==> config.mk <==
export PLATFORM = asap7
export DESIGN_NAME = lm_sm_sequencer
export DESIGN_NICKNAME = d
export VERILOG_FILES = /design/src/rtl/lm_sm_sequencer.sv
export SDC_FILE = /design/constraint.sdc
export NUM_CORES = 1
export LEC_CHECK = 0
export BUFFER_PORTS_ARGS = -buffer_cell BUFx2_ASAP7_75t_R
export CORE_ASPECT_RATIO = 1.4
export CORE_UTILIZATION = 43
export CORNER = TC
export CTS_CLUSTER_DIAMETER = 5
export CTS_CLUSTER_SIZE = 28
export DETAILED_ROUTE_END_ITERATION = 8
export PLACE_DENSITY_LB_ADDON = 0.12
export SLEW_MARGIN = 15
export SYNTH_ARGS = -nofsm -noshare
export SYNTH_HDL_FRONTEND = slang
export SYNTH_SLANG_ARGS = --single-unit
==> constraint.sdc <==
# times in ps, capacitances in fF
create_clock -name clk -period 630 [get_ports clk]
set_clock_uncertainty 10 [all_clocks]
set_input_delay 126 -clock clk [delete_from_list [all_inputs] [get_ports clk]]
set_output_delay 126 -clock clk [all_outputs]
set_load 1 [all_outputs]
==> src/rtl/lm_sm_sequencer.sv <==
// ---------------------------------------------------------------------------
// lm_sm_sequencer
//
// Multi-cycle sequencer for load-multiple (LM) and store-multiple (SM).
// A launch latches an 8-bit register list, a 16-bit base word address and
// the transfer direction. The block then steps through the set bits of the
// list, lowest first, and performs one transfer per cycle. A transfer is
// held off for as long as memory reports that it is not ready.
//
// Ports
//   clk       in   rising-edge clock
//   reset     in   asynchronous, active-low reset
//   start     in   launch a sequence (sampled only while idle)
//   isLoad    in   1 = LM (memory -> registers), 0 = SM (registers -> memory)
//   regList   in   [7:0]  bit i set = transfer register Ri
//   baseAddr  in   [15:0] memory word address of the first transfer
//   hold      in   memory-not-ready stall; freezes the sequencer
//   busy      out  high whenever a sequence is in progress
//   regAdd    out  [2:0]  register index of the current transfer
//   memAdd    out  [15:0] memory word address of the current transfer
//   regWrite  out  register-file write strobe (LM transfers)
//   memWrite  out  data-memory write strobe (SM transfers)
//   pcWrite   out  current LM transfer writes R7; control must flush
//   done      out  one-cycle completion pulse
//
// The outputs are decoded from registered state plus the live hold input:
// the register file and memory capture on the edge that ends a transfer
// cycle, so the strobes must drop in the same cycle that hold rises.
// ---------------------------------------------------------------------------
`timescale 1ns/1ps

module lm_sm_sequencer (
  input  logic        clk,
  input  logic        reset,
  input  logic        start,
  input  logic        isLoad,
  input  logic [7:0]  regList,
  input  logic [15:0] baseAddr,
  input  logic        hold,
  output logic        busy,
  output logic [2:0]  regAdd,
  output logic [15:0] memAdd,
  output logic        regWrite,
  output logic        memWrite,
  output logic        pcWrite,
  output logic        done
);

  typedef enum logic [1:0] {
    S_IDLE = 2'd0,
    S_XFER = 2'd1,
    S_DONE = 2'd2
  } state_e;

  state_e      state_q;
  logic [7:0]  pending_q;
  logic [3:0]  offset_q;
  logic [15:0] base_q;
  logic        load_q;

  logic [7:0]  pending_d;
  logic [3:0]  offset_d;
  logic [2:0]  low_idx_s;
  logic        xfer_s;

  // Index of the lowest set bit; 0 when no bit is set.
  function automatic logic [2:0] lowest_set(input logic [7:0] v);
    logic [2:0] idx;
    idx = 3'd0;
    for (int i = 7; i >= 0; i--) begin
      if (v[i]) begin
        idx = i[2:0];
      end else begin
        idx = idx;
      end
    end
    return idx;
  endfunction

  // Values that a completed (non-held) transfer advances to.
  always_comb begin
    // v & (v - 1) clears exactly the lowest set bit, i.e. the one being transferred
    pending_d = pending_q & (pending_q - 8'd1);
    offset_d  = offset_q + 4'd1;
    low_idx_s = lowest_set(pending_q);
    xfer_s    = (state_q == S_XFER);
  end

  // Sequencer state machine and its working registers.
  always_ff @(posedge clk or negedge reset) begin
    if (!reset) begin
      state_q   <= S_IDLE;
      pending_q <= 8'd0;
      offset_q  <= 4'd0;
      base_q    <= 16'd0;
      load_q    <= 1'b0;
    end else begin
      case (state_q)
        S_IDLE: begin
          if (start) begin
            pending_q <= regList;
            base_q    <= baseAddr;
            load_q    <= isLoad;
            offset_q  <= 4'd0;
            state_q   <= (regList != 8'd0) ? S_XFER : S_DONE;
          end
        end
        S_XFER: begin
          if (!hold) begin
            pending_q <= pending_d;
            offset_q  <= offset_d;
            if (pending_d == 8'd0) begin
              state_q <= S_DONE;
            end
          end
        end
        S_DONE: begin
          state_q <= S_IDLE;
        end
        default: begin
          state_q <= S_IDLE;
        end
      endcase
    end
  end

  // Output decode: addresses only during a transfer, strobes gated by hold.
  always_comb begin
    busy     = (state_q != S_IDLE);
    done     = (state_q == S_DONE);
    regAdd   = 3'd0;
    memAdd   = 16'd0;
    regWrite = 1'b0;
    memWrite = 1'b0;
    pcWrite  = 1'b0;
    if (xfer_s) begin
      regAdd   = low_idx_s;
      // 16-bit add wraps naturally past 0xFFFF
      memAdd   = base_q + {12'd0, offset_q};
      regWrite = load_q & ~hold;
      memWrite = ~load_q & ~hold;
      pcWrite  = load_q & ~hold & (low_idx_s == 3'd7);
    end else begin
      regAdd   = 3'd0;
      memAdd   = 16'd0;
    end
  end

endmodule

==> asap7_excerpts/config.mk <==
# From asap7/config.mk (excerpt)
# A value set with ?= is a default, which the design's own settings replace.
export DONT_USE_CELLS          = *x1p*_ASAP7* *xp*_ASAP7*
export DONT_USE_CELLS          += SDF* ICG*
export IO_PLACER_H             ?= M4
export IO_PLACER_V             ?= M5
export PLACE_DENSITY ?= 0.60
export MIN_ROUTING_LAYER       ?= M2
export MIN_CLK_ROUTING_LAYER   ?= M4
export MAX_ROUTING_LAYER       ?= M7
==> asap7_excerpts/tech.lef <==
# From asap7/lef/asap7_tech_1x_201209.lef (excerpt)
LAYER M2
  TYPE ROUTING ;
  DIRECTION HORIZONTAL ;
  WIDTH 0.018 ;
  PITCH 0.045 0.036 ;
END M2
LAYER M3
  TYPE ROUTING ;
  DIRECTION VERTICAL ;
  PITCH 0.036 ;
  WIDTH 0.018 ;
END M3
LAYER M4
  TYPE ROUTING ;
  DIRECTION HORIZONTAL ;
  PITCH 0.048 ;
  WIDTH 0.024 ;
END M4
LAYER M5
  TYPE ROUTING ;
  DIRECTION VERTICAL ;
  PITCH 0.048 ;
  WIDTH 0.024 ;
END M5
LAYER M6
  TYPE ROUTING ;
  DIRECTION HORIZONTAL ;
  PITCH 0.064 ;
  WIDTH 0.032 ;
END M6
LAYER M7
  TYPE ROUTING ;
  DIRECTION VERTICAL ;
  PITCH 0.064 ;
  WIDTH 0.032 ;
  TYPE ROUTING ;
  DIRECTION VERTICAL ;
END M7
# From asap7/lef/asap7sc7p5t_28_R_1x_220121a.lef (excerpt)
SITE asap7sc7p5t
  CLASS CORE ;
  SIZE 0.054 BY 0.270 ;
END asap7sc7p5t
==> asap7_excerpts/setRC.tcl <==
# From asap7/setRC.tcl (excerpt)
# Resistance in kohm and capacitance in fF, per um of wire. Final timing uses extracted values instead.
set_layer_rc -layer M2 -resistance 4.62311E-02 -capacitance 1.84542E-01
set_layer_rc -layer M3 -resistance 3.63251E-02 -capacitance 1.53955E-01
set_layer_rc -layer M4 -resistance 2.03083E-02 -capacitance 1.89434E-01
set_layer_rc -layer M5 -resistance 1.93005E-02 -capacitance 1.71593E-01
set_layer_rc -layer M6 -resistance 1.18619E-02 -capacitance 1.76146E-01
set_layer_rc -layer M7 -resistance 1.25311E-02 -capacitance 1.47030E-01
set_wire_rc -signal -resistance 3.23151E-02 -capacitance 1.73323E-01
set_wire_rc -clock -resistance 5.13971E-02 -capacitance 1.44549E-01
==> asap7_excerpts/cells.lib <==
/* Parts of the Liberty data used for synthesis and timing (excerpt, values as in the source). It
   holds, for a selection of cell families, the type with the most instances after synthesis (run
   1). Some cells of the worst setup path after layout (run 1) are included. Some of that path's
   arcs have their delay table, in full. Where several tables fit an arc's edges, the slowest sets
   its delay; tables that set no delay on this path are left out. Units and nominal conditions, the
   same in each file, are given once. Everything else is left out. */
/* asap7/lib/NLDM/asap7sc7p5t_AO_RVT_TT_nldm_211120.lib.gz */
library (asap7sc7p5t_AO_RVT_TT_nldm_211120) {
  delay_model : table_lookup;
  capacitive_load_unit (1,ff);
  leakage_power_unit : "1pW";
  time_unit : "1ps";
  voltage_unit : "1V";
  nom_temperature : 25;
  nom_voltage : 0.7;
  operating_conditions (PVT_0P7V_25C) {
    process : 1;
    temperature : 25;
    voltage : 0.7;
  }
  cell (AO21x1_ASAP7_75t_R) {
    area : 0.08748;
    leakage_power () {
      value : 121.333;
    }
    pin (Y) {
      direction : output;
      function : "(A1 * A2) + (B)";
    }
    pin (A1) {
      direction : input;
      capacitance : 0.556025;
      rise_capacitance : 0.556025;
      fall_capacitance : 0.547479;
    }
    pin (A2) {
      direction : input;
      capacitance : 0.57002;
      rise_capacitance : 0.57002;
      fall_capacitance : 0.56961;
    }
    pin (B) {
      direction : input;
      capacitance : 0.570737;
      rise_capacitance : 0.56451;
      fall_capacitance : 0.570737;
    }
  }
}
/* asap7/lib/NLDM/asap7sc7p5t_INVBUF_RVT_TT_nldm_220122.lib.gz */
library (asap7sc7p5t_INVBUF_RVT_TT_nldm_211120) {
  lu_table_template (delay_template_7x7_x1) {
    variable_1 : input_net_transition;
    variable_2 : total_output_net_capacitance;
  }
  cell (BUFx2_ASAP7_75t_R) {
    area : 0.0729;
    pin (Y) {
      direction : output;
      function : "A";
      timing () {
        related_pin : "A";
        timing_sense : positive_unate;
        timing_type : combinational;
        cell_rise (delay_template_7x7_x1) {
          index_1 ("5, 10, 20, 40, 80, 160, 320");
          index_2 ("1.44, 2.88, 5.76, 11.52, 23.04, 46.08, 92.16");
          values ( \
            "17.1391, 20.4947, 26.5415, 38.1179, 60.9729, 106.576, 197.685", \
            "18.9382, 22.2233, 28.3809, 39.8884, 62.7182, 108.327, 199.436", \
            "22.2077, 25.515, 31.5351, 43.0399, 65.9169, 111.526, 202.637", \
            "27.6291, 31.04, 37.1229, 48.6769, 71.4952, 117.088, 208.215", \
            "34.9755, 38.488, 44.615, 56.2311, 79.1033, 124.755, 215.846", \
            "44.65, 48.4698, 54.6971, 66.3408, 89.2373, 135.164, 226.117", \
            "56.8816, 61.3067, 67.9985, 79.7046, 102.412, 148.057, 239.265" \
          );
        }
      }
    }
    pin (A) {
      direction : input;
      capacitance : 0.534279;
      rise_capacitance : 0.534279;
      fall_capacitance : 0.53423;
    }
  }
}
/* asap7/lib/NLDM/asap7sc7p5t_SEQ_RVT_TT_nldm_220123.lib */
library (asap7sc7p5t_SEQ_RVT_TT_nldm_220123) {
  cell (DFFASRHQNx1_ASAP7_75t_R) {
    area : 0.37908;
    leakage_power () {
      value : 288.555;
    }
    pin (QN) {
      direction : output;
      function : "IQN";
    }
    pin (CLK) {
      direction : input;
      capacitance : 0.462899;
      rise_capacitance : 0.462899;
      fall_capacitance : 0.461096;
    }
    pin (D) {
      direction : input;
      capacitance : 0.561679;
      rise_capacitance : 0.561679;
      fall_capacitance : 0.558755;
    }
    pin (RESETN) {
      direction : input;
      capacitance : 0.73979;
      rise_capacitance : 0.73979;
      fall_capacitance : 0.737324;
    }
    pin (SETN) {
      direction : input;
      capacitance : 1.07945;
      rise_capacitance : 1.07724;
      fall_capacitance : 1.07945;
    }
    ff (IQN,IQNN) {
      clear : "!SETN";
      clocked_on : "CLK";
      next_state : "!D";
      preset : "!RESETN";
    }
  }
}
/* asap7/lib/NLDM/asap7sc7p5t_SIMPLE_RVT_TT_nldm_211120.lib.gz */
library (asap7sc7p5t_SIMPLE_RVT_TT_nldm_211120) {
  lu_table_template (delay_template_7x7_x1) {
    variable_1 : input_net_transition;
    variable_2 : total_output_net_capacitance;
  }
  cell (AND3x2_ASAP7_75t_R) {
    area : 0.10206;
    pin (Y) {
      direction : output;
      function : "(A * B * C)";
      timing () {
        related_pin : "C";
        timing_sense : positive_unate;
        timing_type : combinational;
        cell_rise (delay_template_7x7_x1) {
          index_1 ("5, 10, 20, 40, 80, 160, 320");
          index_2 ("1.44, 2.88, 5.76, 11.52, 23.04, 46.08, 92.16");
          values ( \
            "28.4728, 32.6831, 39.7317, 52.047, 75.2912, 121.055, 212.298", \
            "29.4697, 33.7003, 40.7189, 53.0477, 76.2964, 122.062, 213.306", \
            "31.2282, 35.4503, 42.4822, 54.8021, 78.0484, 123.815, 215.06", \
            "34.4081, 38.6783, 45.7225, 58.0722, 81.328, 127.091, 218.334", \
            "39.4322, 43.8043, 50.9881, 63.4838, 86.8815, 132.658, 223.892", \
            "46.8616, 51.4151, 58.7576, 71.4573, 94.9585, 140.929, 232.218", \
            "57.3163, 62.2785, 70.1061, 83.1263, 106.639, 152.69, 244.015" \
          );
        }
      }
    }
    pin (A) {
      direction : input;
      capacitance : 0.590458;
      rise_capacitance : 0.589166;
      fall_capacitance : 0.590458;
    }
    pin (B) {
      direction : input;
      capacitance : 0.550805;
      rise_capacitance : 0.550805;
      fall_capacitance : 0.539369;
    }
    pin (C) {
      direction : input;
      capacitance : 0.584114;
      rise_capacitance : 0.584114;
      fall_capacitance : 0.571866;
    }
  }
  cell (MAJx2_ASAP7_75t_R) {
    area : 0.13122;
    pin (Y) {
      direction : output;
      function : "(A * B) + (A * C) + (B * C)";
      timing () {
        related_pin : "C";
        timing_sense : positive_unate;
        timing_type : combinational;
        when : "(!A * B)";
        cell_fall (delay_template_7x7_x1) {
          index_1 ("5, 10, 20, 40, 80, 160, 320");
          index_2 ("1.44, 2.88, 5.76, 11.52, 23.04, 46.08, 92.16");
          values ( \
            "27.1026, 30.654, 36.5086, 46.7065, 65.8418, 103.434, 178.365", \
            "28.7274, 32.2831, 38.1369, 48.3379, 67.4714, 105.066, 179.999", \
            "31.6061, 35.1627, 41.0159, 51.2183, 70.3566, 107.958, 182.889", \
            "36.8218, 40.3671, 46.2383, 56.4334, 75.5673, 113.171, 188.101", \
            "44.6411, 48.3506, 54.463, 64.8294, 84.0649, 121.66, 196.604", \
            "55.4399, 59.5234, 65.8787, 76.5576, 95.9765, 133.694, 208.677", \
            "70.453, 75.0153, 81.9651, 93.1067, 112.764, 150.518, 225.639" \
          );
        }
      }
    }
    pin (A) {
      direction : input;
      capacitance : 0.597618;
      rise_capacitance : 0.597254;
      fall_capacitance : 0.597618;
    }
    pin (B) {
      direction : input;
      capacitance : 1.12771;
      rise_capacitance : 1.11877;
      fall_capacitance : 1.12771;
    }
    pin (C) {
      direction : input;
      capacitance : 0.95901;
      rise_capacitance : 0.95901;
      fall_capacitance : 0.958178;
    }
  }
  cell (NOR2x1_ASAP7_75t_R) {
    area : 0.08748;
    leakage_power () {
      value : 82.0628;
    }
    pin (Y) {
      direction : output;
      function : "(!A * !B)";
    }
    pin (A) {
      direction : input;
      capacitance : 1.00136;
      rise_capacitance : 0.963743;
      fall_capacitance : 1.00136;
    }
    pin (B) {
      direction : input;
      capacitance : 1.01718;
      rise_capacitance : 1.01718;
      fall_capacitance : 1.01471;
    }
  }
}
# Word-level counts from Yosys, hierarchy flattened
# Index checks and enable logic that the tools add are counted.
# Widths: inputs -> output; s select.
# word_totals
reg_bits,31
word_cells,52
out_inout_bits,24
in_bits,29
# op_classes
addsub,3
n_reduce_logical,8
eq_ne,6
bitwise,6
mux,24
# ops
operator,count
$mux 3,9
$add 16x4->16,1
$mux 16,1
$mux 8,2
$pmux 8 s2,1
$and 8x8->8,1
$logic_not 8->1,1
$mux 2,4
$mux 4,2
$pmux 4 s2,1
$reduce_bool 8->1,1
$sub 8x1->8 const B,1
$reduce_and 3->1,2
$add 4x1->4 const B,1
$ne 2x2->1 const B,2
$pmux 2 s2,1
$reduce_bool 2->1,2
$and 1x1->1,3
$eq 3x3->1 const B,1
$mux 1,3
$eq 2x1->1 const B,1
$eq 2x2->1 const B,1
$logic_not 2->1,1
$ne 2x1->1 const B,1
2 further kinds,3

# Logic depth before layout (Yosys ltp)
# Gate-level depths: netlist (run 1).
# depth
word_depth,11
ltp_mapped,9
ltp_nobuf,8

# Least setup slack after synthesis (run 1)
# Ideal clock, no wire load.
# synth_timing
kind,register -> output
startpoint,register offset_q[0]
endpoint,output port memAdd[10]
arrival_time_ps,318.3
required_time_ps,494.0
path_stages_with_launch,10
n_path_buf,1
path_slack_ps,175.7
cell_sequence,DFFASRHQNx1 > BUFx2 > OR2x2 > INVx1 > FAx1 > MAJx2 > MAJx2 > OR4x1 > OAI21x1 > AND3x2
# synth_via
elab_chain_cells,2
# synth_lines
element,line_no,source
"start, declared",57,logic [3:0] offset_q;
"start signal, assigned",111,offset_q <= offset_d;
$add 16x4->16,139,"memAdd = base_q + {12'd0, offset_q};"
$mux 16,136,if (xfer_s) begin
"end, declared",42,"output logic [15:0] memAdd,"
# Every way passes these cells.

# Worst setup path in the final report (run 1)
# Ends and elaborated chain as after synthesis.

# Use of the excerpt's cells after synthesis (run 1)
# synth_cells_by_type
lib_cell,count,total_area_um2
AO21x1,32,2.799
DFFASRHQNx1,31,11.751
NOR2x1,21,1.837
BUFx2,13,0.948
MAJx2,5,0.656
AND3x2,1,0.102
other types (24),120,11.518
total,223,29.612

# Cell delays on the worst setup path of the routed design (run 1)
# With extracted wires. A load is pins plus wire; the timer also models wire resistance, so a delay can differ from the table's value at that load.
# layout_path_start
kind,register -> output
launch_clk_at_ps,49.9
# layout_path_arcs
lib_cell,arc,edges,wire_delay_in_ps,in_slew_ps,output_load_fF,cell_delay_ps,out_arrival_ps
DFFASRHQNx1,CLK->QN,rise->fall,0.0,29.4,5.47,86.9,136.8
OR2x2,B->Y,fall->fall,0.3,56.4,1.69,37.3,174.3
INVx1,A->Y,fall->rise,0.1,13.4,1.54,13.2,187.6
FAx1,CI->CON,rise->fall,0.1,17.2,2.07,26.0,213.7
MAJx2,C->Y,fall->fall,0.2,40.8,1.09,36.1,250.0
MAJx2,C->Y,fall->fall,0.1,11.8,7.56,41.0,291.1
OR4x1,C->Y,fall->fall,1.2,35.4,3.79,56.0,348.2
OAI21x1,A2->Y,fall->rise,0.3,36.7,0.76,17.3,365.8
AND3x2,C->Y,rise->rise,0.1,24.6,0.58,29.4,395.3
BUFx2,A->Y,rise->rise,0.0,12.9,1.14,19.2,414.5
# layout_capture
arrival_time_ps,414.6
required_time_ps,494.0
path_slack_ps,79.4

==> results of run 1 <==
==> flip-flops by register name, indices dropped and copies added (netlist names) <==
register	count
base_q	16
pending_q	8
offset_q	4
state_q	2
load_q	1
==> power breakdown <==
group | switching (mW) | internal [mW] | total [mW]
clock network | 0.0195 | 0.0178 | 0.0373
registers | 0.0423 | 0.0946 | 0.137
logic | 0.101 | 0.118 | 0.219
==> tightest hold or removal path: cells and delay by family (launching register included) <==
| family | cells | cell delay, ps |
|---|---|---|
| compound gates | 2 | 29 |
| flops | 1 | 67 |
==> cell type report <==
cell class | count | area (sq um)
clock buffers | 8 | 0.714
fillers | 424 | 31.4
inverters | 19 | 0.831
multi-input cells | 156 | 15.7
flip-flops and latches | 31 | 11.8
well taps | 72 | 2.10
tie cells | 31 | 1.36
repair buffers | 53 | 3.88
==> stage by stage <==
stage / instance area, sq um / setup WS (ps) / hold slack, ps
floorplan: 30.9 / 176 / 65.4
global placement: 35.6 / 144 / 68.9
detailed placement: 35.6 / 139 / 69.8
CTS: 36.3 / 77.6 / 68.5
global route: 36.3 / 64.7 / 70.5
finish: 36.3 / 79.4 / 67.8
==> layer usage <==
metal	wire length, um	GRT usage
M7	0	0
M6	0	0
M5	32	0.0278
M4	41	0.0254
M3	321	0.168
M2	213	0.141
==> cells in the mapped netlist, types with 5 or more instances <==
| cell | count | area [sq um] |
|---|---|---|
| AO21x1 | 32 | 2.80 |
| OAI21x1 | 10 | 1.17 |
| OR4x1 | 6 | 0.612 |
| NAND2x1 | 10 | 0.875 |
| AND3x1 | 15 | 1.31 |
| OR3x1 | 9 | 0.787 |
| NOR2x1 | 21 | 1.84 |
| MAJx2 | 5 | 0.656 |
| XOR2x2 | 6 | 0.962 |
| BUFx2 | 13 | 0.948 |
| AOI21x1 | 5 | 0.583 |
| DFFASRHQNx1 | 31 | 11.8 |
| INVx1 | 19 | 0.831 |
| AND2x2 | 10 | 0.875 |
| OA21x2 | 5 | 0.510 |
==> path summary, 6_finish.rpt <==
path / slack, ps / cells past startpoint / endpoint
min in group asynchronous: 86 / 1 / base_q[4]
worst max-delay path: 79 / 9 / memAdd[10]
worst min register to register: 68 / 2 / pending_q[5]
worst max register to register: 307 / 5 / offset_q[2]
worst min-delay path: 68 / 2 / pending_q[5]
max in group asynchronous: 492 / 1 / base_q[3]
==> cell families (layout without fill, tap and decap cells) <==
logic type / count (synthesis) / count (layout) / synth area share
buffers and inverters: 35 / 80 / 0.0709
adder cells (fa/ha/maj): 6 / 6 / 0.0290
AO/OA/AOI/OAI: 60 / 60 / 0.205
AND/OR/NAND/NOR: 81 / 81 / 0.248
flip-flops: 31 / 31 / 0.397
other: 1 / 31 / 0.00148
XOR/XNOR: 9 / 9 / 0.0487
==> out/qor.yml, run 1 <==
hold_path_class: "flop to flop"
insertion_delay_ps: 50
cp_cell_sequence: "OR2x2 > INVx1 > FAx1 > MAJx2 > MAJx2 > OR4x1 > OAI21x1 > AND3x2 > BUFx2"
finalSetupViolations: 0
via_per_inst: 5.95
critical-path-slowest-cell: "DFFASRHQNx1"
layout.nets: 327
via_count: 2200
min-delay-start: "pending_q[5]"
finalHoldViolCount: 0
slowest_delay_ps: 87
critPathLaunch: "offset_q[0]"
final.period_utilization: 0.874
finalSetupTns_ps: 0
slew_viol_final: 0
finish.utilization: 0.537
port_buffers: 52
start_kind: "flop"
clock-sinks: 31
numCtsBuffers: 5
clk_path_buf_depth: 2
leakagePower_nw: 23.7
die_y_um: 11.8
post_cts_resized: 0
critPathTopFamily: "simple AND/OR/NAND/NOR gates"
r2r_start: "state_q[0]"
drv_cap: 0
diodes: 0
critPathKind: "flop to primary output"
cp_common_cell: "MAJx2"
period_minus_slack_ps: 551
postSynthAreaPerCell_sq_um: 0.133
synth-main-ff-cell: "DFFASRHQNx1"
antenna_left: 0
timing.fmax_mhz: 1820
coreArea_sq_um: 67.7
tightestPinTransition_ps: 142
final_cell_mix: "BUFx2, AO21x1, DFFASRHQNx1, TIEHIx1, NOR2x1"
final_cells: 370
end_kind: "primary output"
p_per_area_nw_per_um2: 10800
std_cell_rows: 36
die_area_sq_um: 107
drt_pre_antenna_iters: 2
drive_above_1_share: 0.329
synth_area_sq_um: 29.6
cts_tree: "built"
grt_pass1_wl_um: 992
ys_types: 30
grt_max_degree: 35
worstPathRequired_ps: 494
track_usage: 0.0746
io_pins: 53
total_power_mw: 0.394
start_util: 0.437
async_flop_share: 1.00
relSlewSlack: 0.555
wl_um: 609
dp_hpwl_um: 463
ys_seq_area_frac: 0.397
path_max_fanout: 10
die_x_um: 9.01
route.detailed.drc: 0
clock-root-buffer: "BUFx2"
wl_per_cell_um: 1.65
area_delta_synth_final_pct: 22.7
path_clk_slew_ps: 29
syn_inst: 223
drt_iter0_markers: 14
ctsHoldBuffers: 0
htree_levels: 2
gp_congestion: 0.544
rsz0062_at_grt: "no"
postCtsSetupRepairBufs: 0
dpl.cell_count: 362
path_buf_inv: 2
synth_seq_cells: 31
arrival_ps: 415
status: "finished clean"
grt_pass1_vias: 2201
ir_drop_uv: 1680
layout_commonest_cell: "BUFx2"
grt_overflow: 0
yosys_warnings: 1
(Power assumes the default switching activity.)
==> run 2, diff against run 1 <==
- clock period: 630 -> 450 ps (I/O delays scaled with it)
==> out/qor.yml, run 2 (same netlist as run 1, synthesis figures left out) <==
status: "finished, violations left"
violations: "negative setup slack"
relSlewSlack: 0.566  # +0.0111
drt_pre_antenna_iters: 2  # unchanged
antenna_left: 0  # unchanged
arrival_ps: 363  # -52 ps
path_clk_slew_ps: 30  # about the same
insertion_delay_ps: 50  # about the same
slowest_delay_ps: 63  # -23 ps
hold_slack_ps: 44.9  # -22.9 ps
grt_pass1_vias: 2256  # +2.5%
critPathKind: "flop to primary output"
period_minus_slack_ps: 463
drt_iter0_markers: 22  # +8
ctsHoldBuffers: 0  # unchanged
r2r_start: "state_q[0]"
cp-endpoint: "memAdd[10]"
via_count: 2282  # +3.7%
dpl.cell_count: 367  # +1.4%
layout.nets: 340  # +4.0%
p_per_area_nw_per_um2: 15300  # +42%
die_y_um: 11.8  # unchanged
io_pins: 53  # unchanged
total_power_mw: 0.579  # +47%
final_cells: 383  # +3.5%
end_kind: "primary output"
leakagePower_nw: 26.5  # +12%
pre_cts_ws_ps: 26.3  # -113 ps
numCtsBuffers: 5  # unchanged
r2r-end: "offset_q[2]"
cp_common_cell: "MAJx2"
drv_cap: 0  # unchanged
path_max_fanout: 7  # -3
hold_path_class: "input port to flop"
cts_tree: "built"
grt_pass1_wl_um: 992  # unchanged
fin_ws_ps: -12.9  # -92.3 ps
finalSetupViolations: 6  # +6
gp_congestion: 0.535  # -1.6%
final_cell_mix: "BUFx2, AO21x1, DFFASRHQNx1, TIEHIx1, BUFx3"
fillers: 413  # -2.6%
port_buffers: 52  # unchanged
via_per_inst: 5.96  # +0.21%
ff2ff_path_depth: 6  # +1
slew_viol_final: 0  # unchanged
finalHoldViolCount: 0  # unchanged
htree_levels: 2  # unchanged
diodes: 0  # unchanged
timing.fmax_mhz: 2160
clock-sinks: 31  # unchanged
start_kind: "flop"
reg_top3: "base_q (16), pending_q (8), offset_q (4)"
dp_hpwl_um: 464  # +0.17%
grt_overflow: 0  # unchanged
rrSetupSlack_ps: 130  # -177 ps
ir_drop_uv: 2550  # +52%
final.period_utilization: 1.03
std_cell_rows: 36  # unchanged
tightestPinTransition_ps: 139  # -3.55 ps
clk_path_buf_depth: 2  # unchanged
worstPathRequired_ps: 350  # -144 ps
largest_register: "base_q"
die_area_sq_um: 107  # unchanged
layout_commonest_cell: "BUFx2"
grt_max_degree: 32  # -8.6%
largest_reg_flops: 16  # unchanged
die_x_um: 9.01  # unchanged
critPathLaunch: "offset_q[0]"
area_delta_synth_final_pct: 27.5
coreArea_sq_um: 67.7  # unchanged
drive_above_1_share: 0.360  # +0.0313
critical-path-slowest-cell: "DFFASRHQNx1"
clock-root-buffer: "BUFx2"
track_usage: 0.0746  # about the same
rsz0062_at_grt: "yes"
wl_um: 605  # -0.66%
wl_per_cell_um: 1.58  # -4.0%
cp_cell_sequence: "OR2x2 > INVx2 > FAx1 > MAJx2 > MAJx2 > OR4x1 > OAI21x1 > AND3x2 > BUFx3"
start_util: 0.437  # unchanged
route.detailed.drc: 0  # unchanged
-- run 2: cell types whose count changed in the layout (fill, tap and decap cells not counted) --
cell / change
BUFx2: -10
BUFx3: +21
INVx2: +1
INVx1: -1
BUFx6f: +2
-- run 2: layout make-up --
cell class	count	area [sq um]	share of cell area
tie cells	31	1.36	0.0359
clock buffers	8	0.714	0.0189
flip-flops and latches	31	11.8	0.311
multi-input cells	156	15.7	0.416
repair buffers	66	5.28	0.140
well taps	72	2.10	0.0556
inverters	19	0.846	0.0224
-- run 2: how the worst min path moves through the flow --
stage / from / to / slack, ps / depth (start not counted)
5_1_grt: baseAddr[4] / base_q[4] / 40 / 2
6_report: baseAddr[8] / base_q[8] / 45 / 2
3_5_place_dp: pending_q[5] / pending_q[5] / 70 / 2
4_1_cts: baseAddr[8] / base_q[8] / 44 / 2
3_3_place_gp: pending_q[5] / pending_q[5] / 68 / 2
2_1_floorplan: reset / base_q[0] / 59 / 0
-- run 2: power breakdown --
part	internal, mW	switching (mW)	total (mW)	leakage [nW]
combinational	0.188	0.151	0.340	20.5
clock	0.0249	0.0270	0.0519	0.784
sequential	0.132	0.0552	0.188	5.17
-- run 2: stage by stage --
step	cell area (sq um)	util	TNS, ps
final	37.8	0.558	-34.3
after global placement	36.1	0.533	0
after CTS	37.3	0.551	-61.1
after global routing	37.8	0.558	-163
after detailed placement	36.1	0.533	0
after floorplan	30.9	-	0
-- run 2: timing repair --
item                                    in CTS  in global routing
resized for setup                            7                  6
pin swaps                                    9                  5
endpoints found under the setup margin      10                 11
setup buffers                                4                  4
-- run 2: worst max-delay path: cells and delay by family (launching register included) --
family,cells,cell delay [ps]
buf+inv,2,27
compound gates,1,17
fa+ha+maj,3,91
simple gates,3,114
flops,1,63
-- run 2: layer usage --
layer / global-route usage / wire [um]
M7: 0 / 0
M6: 0 / 0
M5: 0.0286 / 32
M4: 0.0234 / 52
M3: 0.166 / 315
M2: 0.145 / 205
==> run 3, diff against run 2 <==
- ABC_AREA: default -> 1
==> out/qor.yml, run 3 <==
status: "finished clean"
wl_per_cell_um: 1.51  # -4.4%
hold_path_class: "input port to flop"
dp_hpwl_um: 500  # +7.7%
diodes: 0  # unchanged
die_x_um: 9.34  # +3.6%
grt_pass1_wl_um: 1090  # +9.9%
ctsHoldBuffers: 0  # unchanged
port_buffers: 52  # unchanged
via_count: 2412  # +5.7%
critical-path-slowest-cell: "DFFASRHQNx1"
cp_common_cell: "NOR2x1"
cp_cell_sequence: "NOR2x1 > FAx1 > INVx1 > NAND3x1 > AOI21x1 > NAND2x2 > NOR2x1 > NOR2x1 > NOR2x1 > BUFx3"
std_cell_rows: 37  # +2.8%
gp_congestion: 0.532  # -0.62%
leakagePower_nw: 27.7  # +4.6%
p_per_area_nw_per_um2: 14800  # -3.7%
drv_cap: 0  # unchanged
synth_seq_cells: 31  # unchanged
synth_most_common_cell: "NOR2x1"
timing.fmax_mhz: 2280  # +5.6%
die_area_sq_um: 115  # +7.6%
path_clk_slew_ps: 31  # about the same
synth_area_sq_um: 32.4  # +9.5%
period_minus_slack_ps: 438  # -24.5 ps
drt_pre_antenna_iters: 3  # +1
critPathLaunch: "offset_q[0]"
wl_um: 646  # +6.8%
slowest_delay_ps: 66  # +3 ps
clock-sinks: 31  # unchanged
finalHoldViolCount: 0  # unchanged
path_max_fanout: 7  # unchanged
dpl-instance-area_sq_um: 39.3  # +9.1%
postSynthAreaPerCell_sq_um: 0.125  # -6.1%
grt_max_degree: 37  # +16%
rsz0062_at_grt: "yes"
regArea_sq_um: 11.8  # unchanged
worstPathRequired_ps: 350  # about the same
yosys_warnings: 1  # unchanged
relSlewSlack: 0.558  # -0.00800
arrival_ps: 338  # -25 ps
track_usage: 0.0742  # -0.000382
final_area_sq_um: 41.3  # +9.4%
finalSetupViolations: 0  # -6
end_kind: "primary output"
tightestPinTransition_ps: 141  # +2.56 ps
layout.nets: 383  # +13%
ys_seq_area_frac: 0.363  # -0.0343
synth_commonest_cells: "NOR2x1, INVx1, AO21x1, DFFASRHQNx1, NAND2x1"
hold_slack_ps: 44.0  # -0.983 ps
syn_inst: 260  # +17%
slew_viol_final: 0  # unchanged
finish.utilization: 0.567  # +0.00966
synth.top_cell.area_share: 0.363  # -0.0343
synth-main-ff-cell: "DFFASRHQNx1"
multi_input_area_sq_um: 18.6  # +19%
ir_drop_uv: 2640  # +3.7%
reg_top3: "base_q (16), pending_q (8), offset_q (4)"
clock-root-buffer: "BUFx2"
fillers: 451  # +9.2%
insertion_delay_ps: 51  # +2 ps
clk_path_buf_depth: 2  # unchanged
critPathTopFamily: "simple AND/OR/NAND/NOR gates"
antenna_left: 0  # unchanged
coreArea_sq_um: 72.8  # +7.6%
r2r_start: "state_q[1]"
die_y_um: 12.3  # +3.8%
critPathKind: "flop to primary output"
io_pins: 53  # unchanged
largest_register: "base_q"
area_delta_synth_final_pct: 27.5  # about the same
async_flop_share: 1.00  # unchanged
final.period_utilization: 0.974  # -0.0545
largest_reg_flops: 16  # unchanged
start_kind: "flop"
numCtsBuffers: 5  # unchanged
ys_types: 29  # -3.3%
cts_tree: "built"
route.detailed.drc: 0  # unchanged
grt_pass1_vias: 2534  # +12%
drt_iter0_markers: 21  # -4.5%
htree_levels: 2  # unchanged
via_per_inst: 5.64  # -5.4%
synth.area.top_cells: "DFFASRHQNx1, NOR2x1, AO21x1, NAND2x1, AOI21x1"
path_buf_inv: 2  # unchanged
grt_overflow: 0  # unchanged
layout_commonest_cell: "BUFx2"
final_cell_mix: "BUFx2, NOR2x1"
start_util: 0.445  # +0.00771
min-delay-start: "baseAddr[1]"
drive_above_1_share: 0.314  # -0.0466
synth.largest_area_cell: "DFFASRHQNx1"
-- run 3: changes by cell type after synthesis, moves of 4 or more --
cell,before,now
NOR2x1,21,42
BUFx2,13,7
MAJx2,5,0
NAND3x1,0,4
AOI21x1,5,12
OA21x2,5,12
INVx1,19,32
XOR2x2,6,2
NAND2x1,10,26
OR3x1,9,3
OR2x2,4,0
OR4x1,6,2
-- run 3: layout make-up --
class	instances	share of cell area
Sequential cell	31	0.284
Inverter	34	0.0381
Tap cell	74	0.0522
Tie cell	31	0.0328
Clock buffer	8	0.0191
Timing Repair Buffer	65	0.122
Multi-Input combinational cell	185	0.451
-- run 3: power breakdown --
part | internal, mW | leakage [nW] | switching (mW)
sequential | 0.135 | 5.29 | 0.0531
combinational | 0.172 | 21.5 | 0.195
clock | 0.0282 | 0.887 | 0.0273
-- run 3: final timing paths --
path                                      to  slack [ps]  cells after the start
worst max-delay path               memAdd[9]          12                     10
worst min-delay path               base_q[1]          44                      2
worst max register to register   offset_q[3]         144                      7
worst min register to register  pending_q[3]          54                      1
max in group asynchronous         base_q[11]         348                      1
min in group asynchronous          base_q[0]          48                      1
-- run 3: cell families (layout without fill, tap and decap cells) --
| logic type | count (synthesis) | count (layout) | share of synthesized area |
|---|---|---|---|
| AOI/OAI and AO/OA | 72 | 72 | 0.229 |
| and+or+nand+nor | 109 | 109 | 0.316 |
| DFF | 31 | 31 | 0.363 |
| buffers and inverters | 43 | 107 | 0.0688 |
| other | 1 | 31 | 0.00135 |
| xor gates and xnor gates | 3 | 3 | 0.0153 |
| adders and majority gates | 1 | 1 | 0.00630 |
-- run 3: what timing repair did --
action	in CTS	in global routing
resized for setup	2	8
endpoints found under the setup margin	8	11
setup buffers	7	2
pin swaps	5	9
-- run 3: routing by layer --
layer | wire length (um) | GRT usage | vias up
M6 | 0 | 0 | 0
M2 | 238 | 0.147 | 1288
M5 | 27 | 0.0280 | 0
M3 | 321 | 0.157 | 107
M7 | 0 | 0 | -
M4 | 58 | 0.0317 | 27
M1 | - | - | 990
-- run 3: per-stage QoR --
step | instances | power, mW | setup slack (ps) | TNS (ps)
5_1_grt | 428 | 0.641 | -11.0 | -20.9
3_3_place_gp | 411 | 0.543 | 40.5 | 0
2_1_floorplan | 290 | 0.477 | 77.3 | 0
4_1_cts | 426 | 0.610 | -2.72 | -2.72
6_report | 428 | 0.610 | 11.7 | 0
3_5_place_dp | 411 | 0.543 | 38.5 | 0
-- run 3: worst reg2reg max path: cells and delay by family (launching register included) --
family / cells / stage delay, ps
compound gates: 2 / 47
buf+inv: 2 / 36
flops: 1 / 83
simple gates: 3 / 119
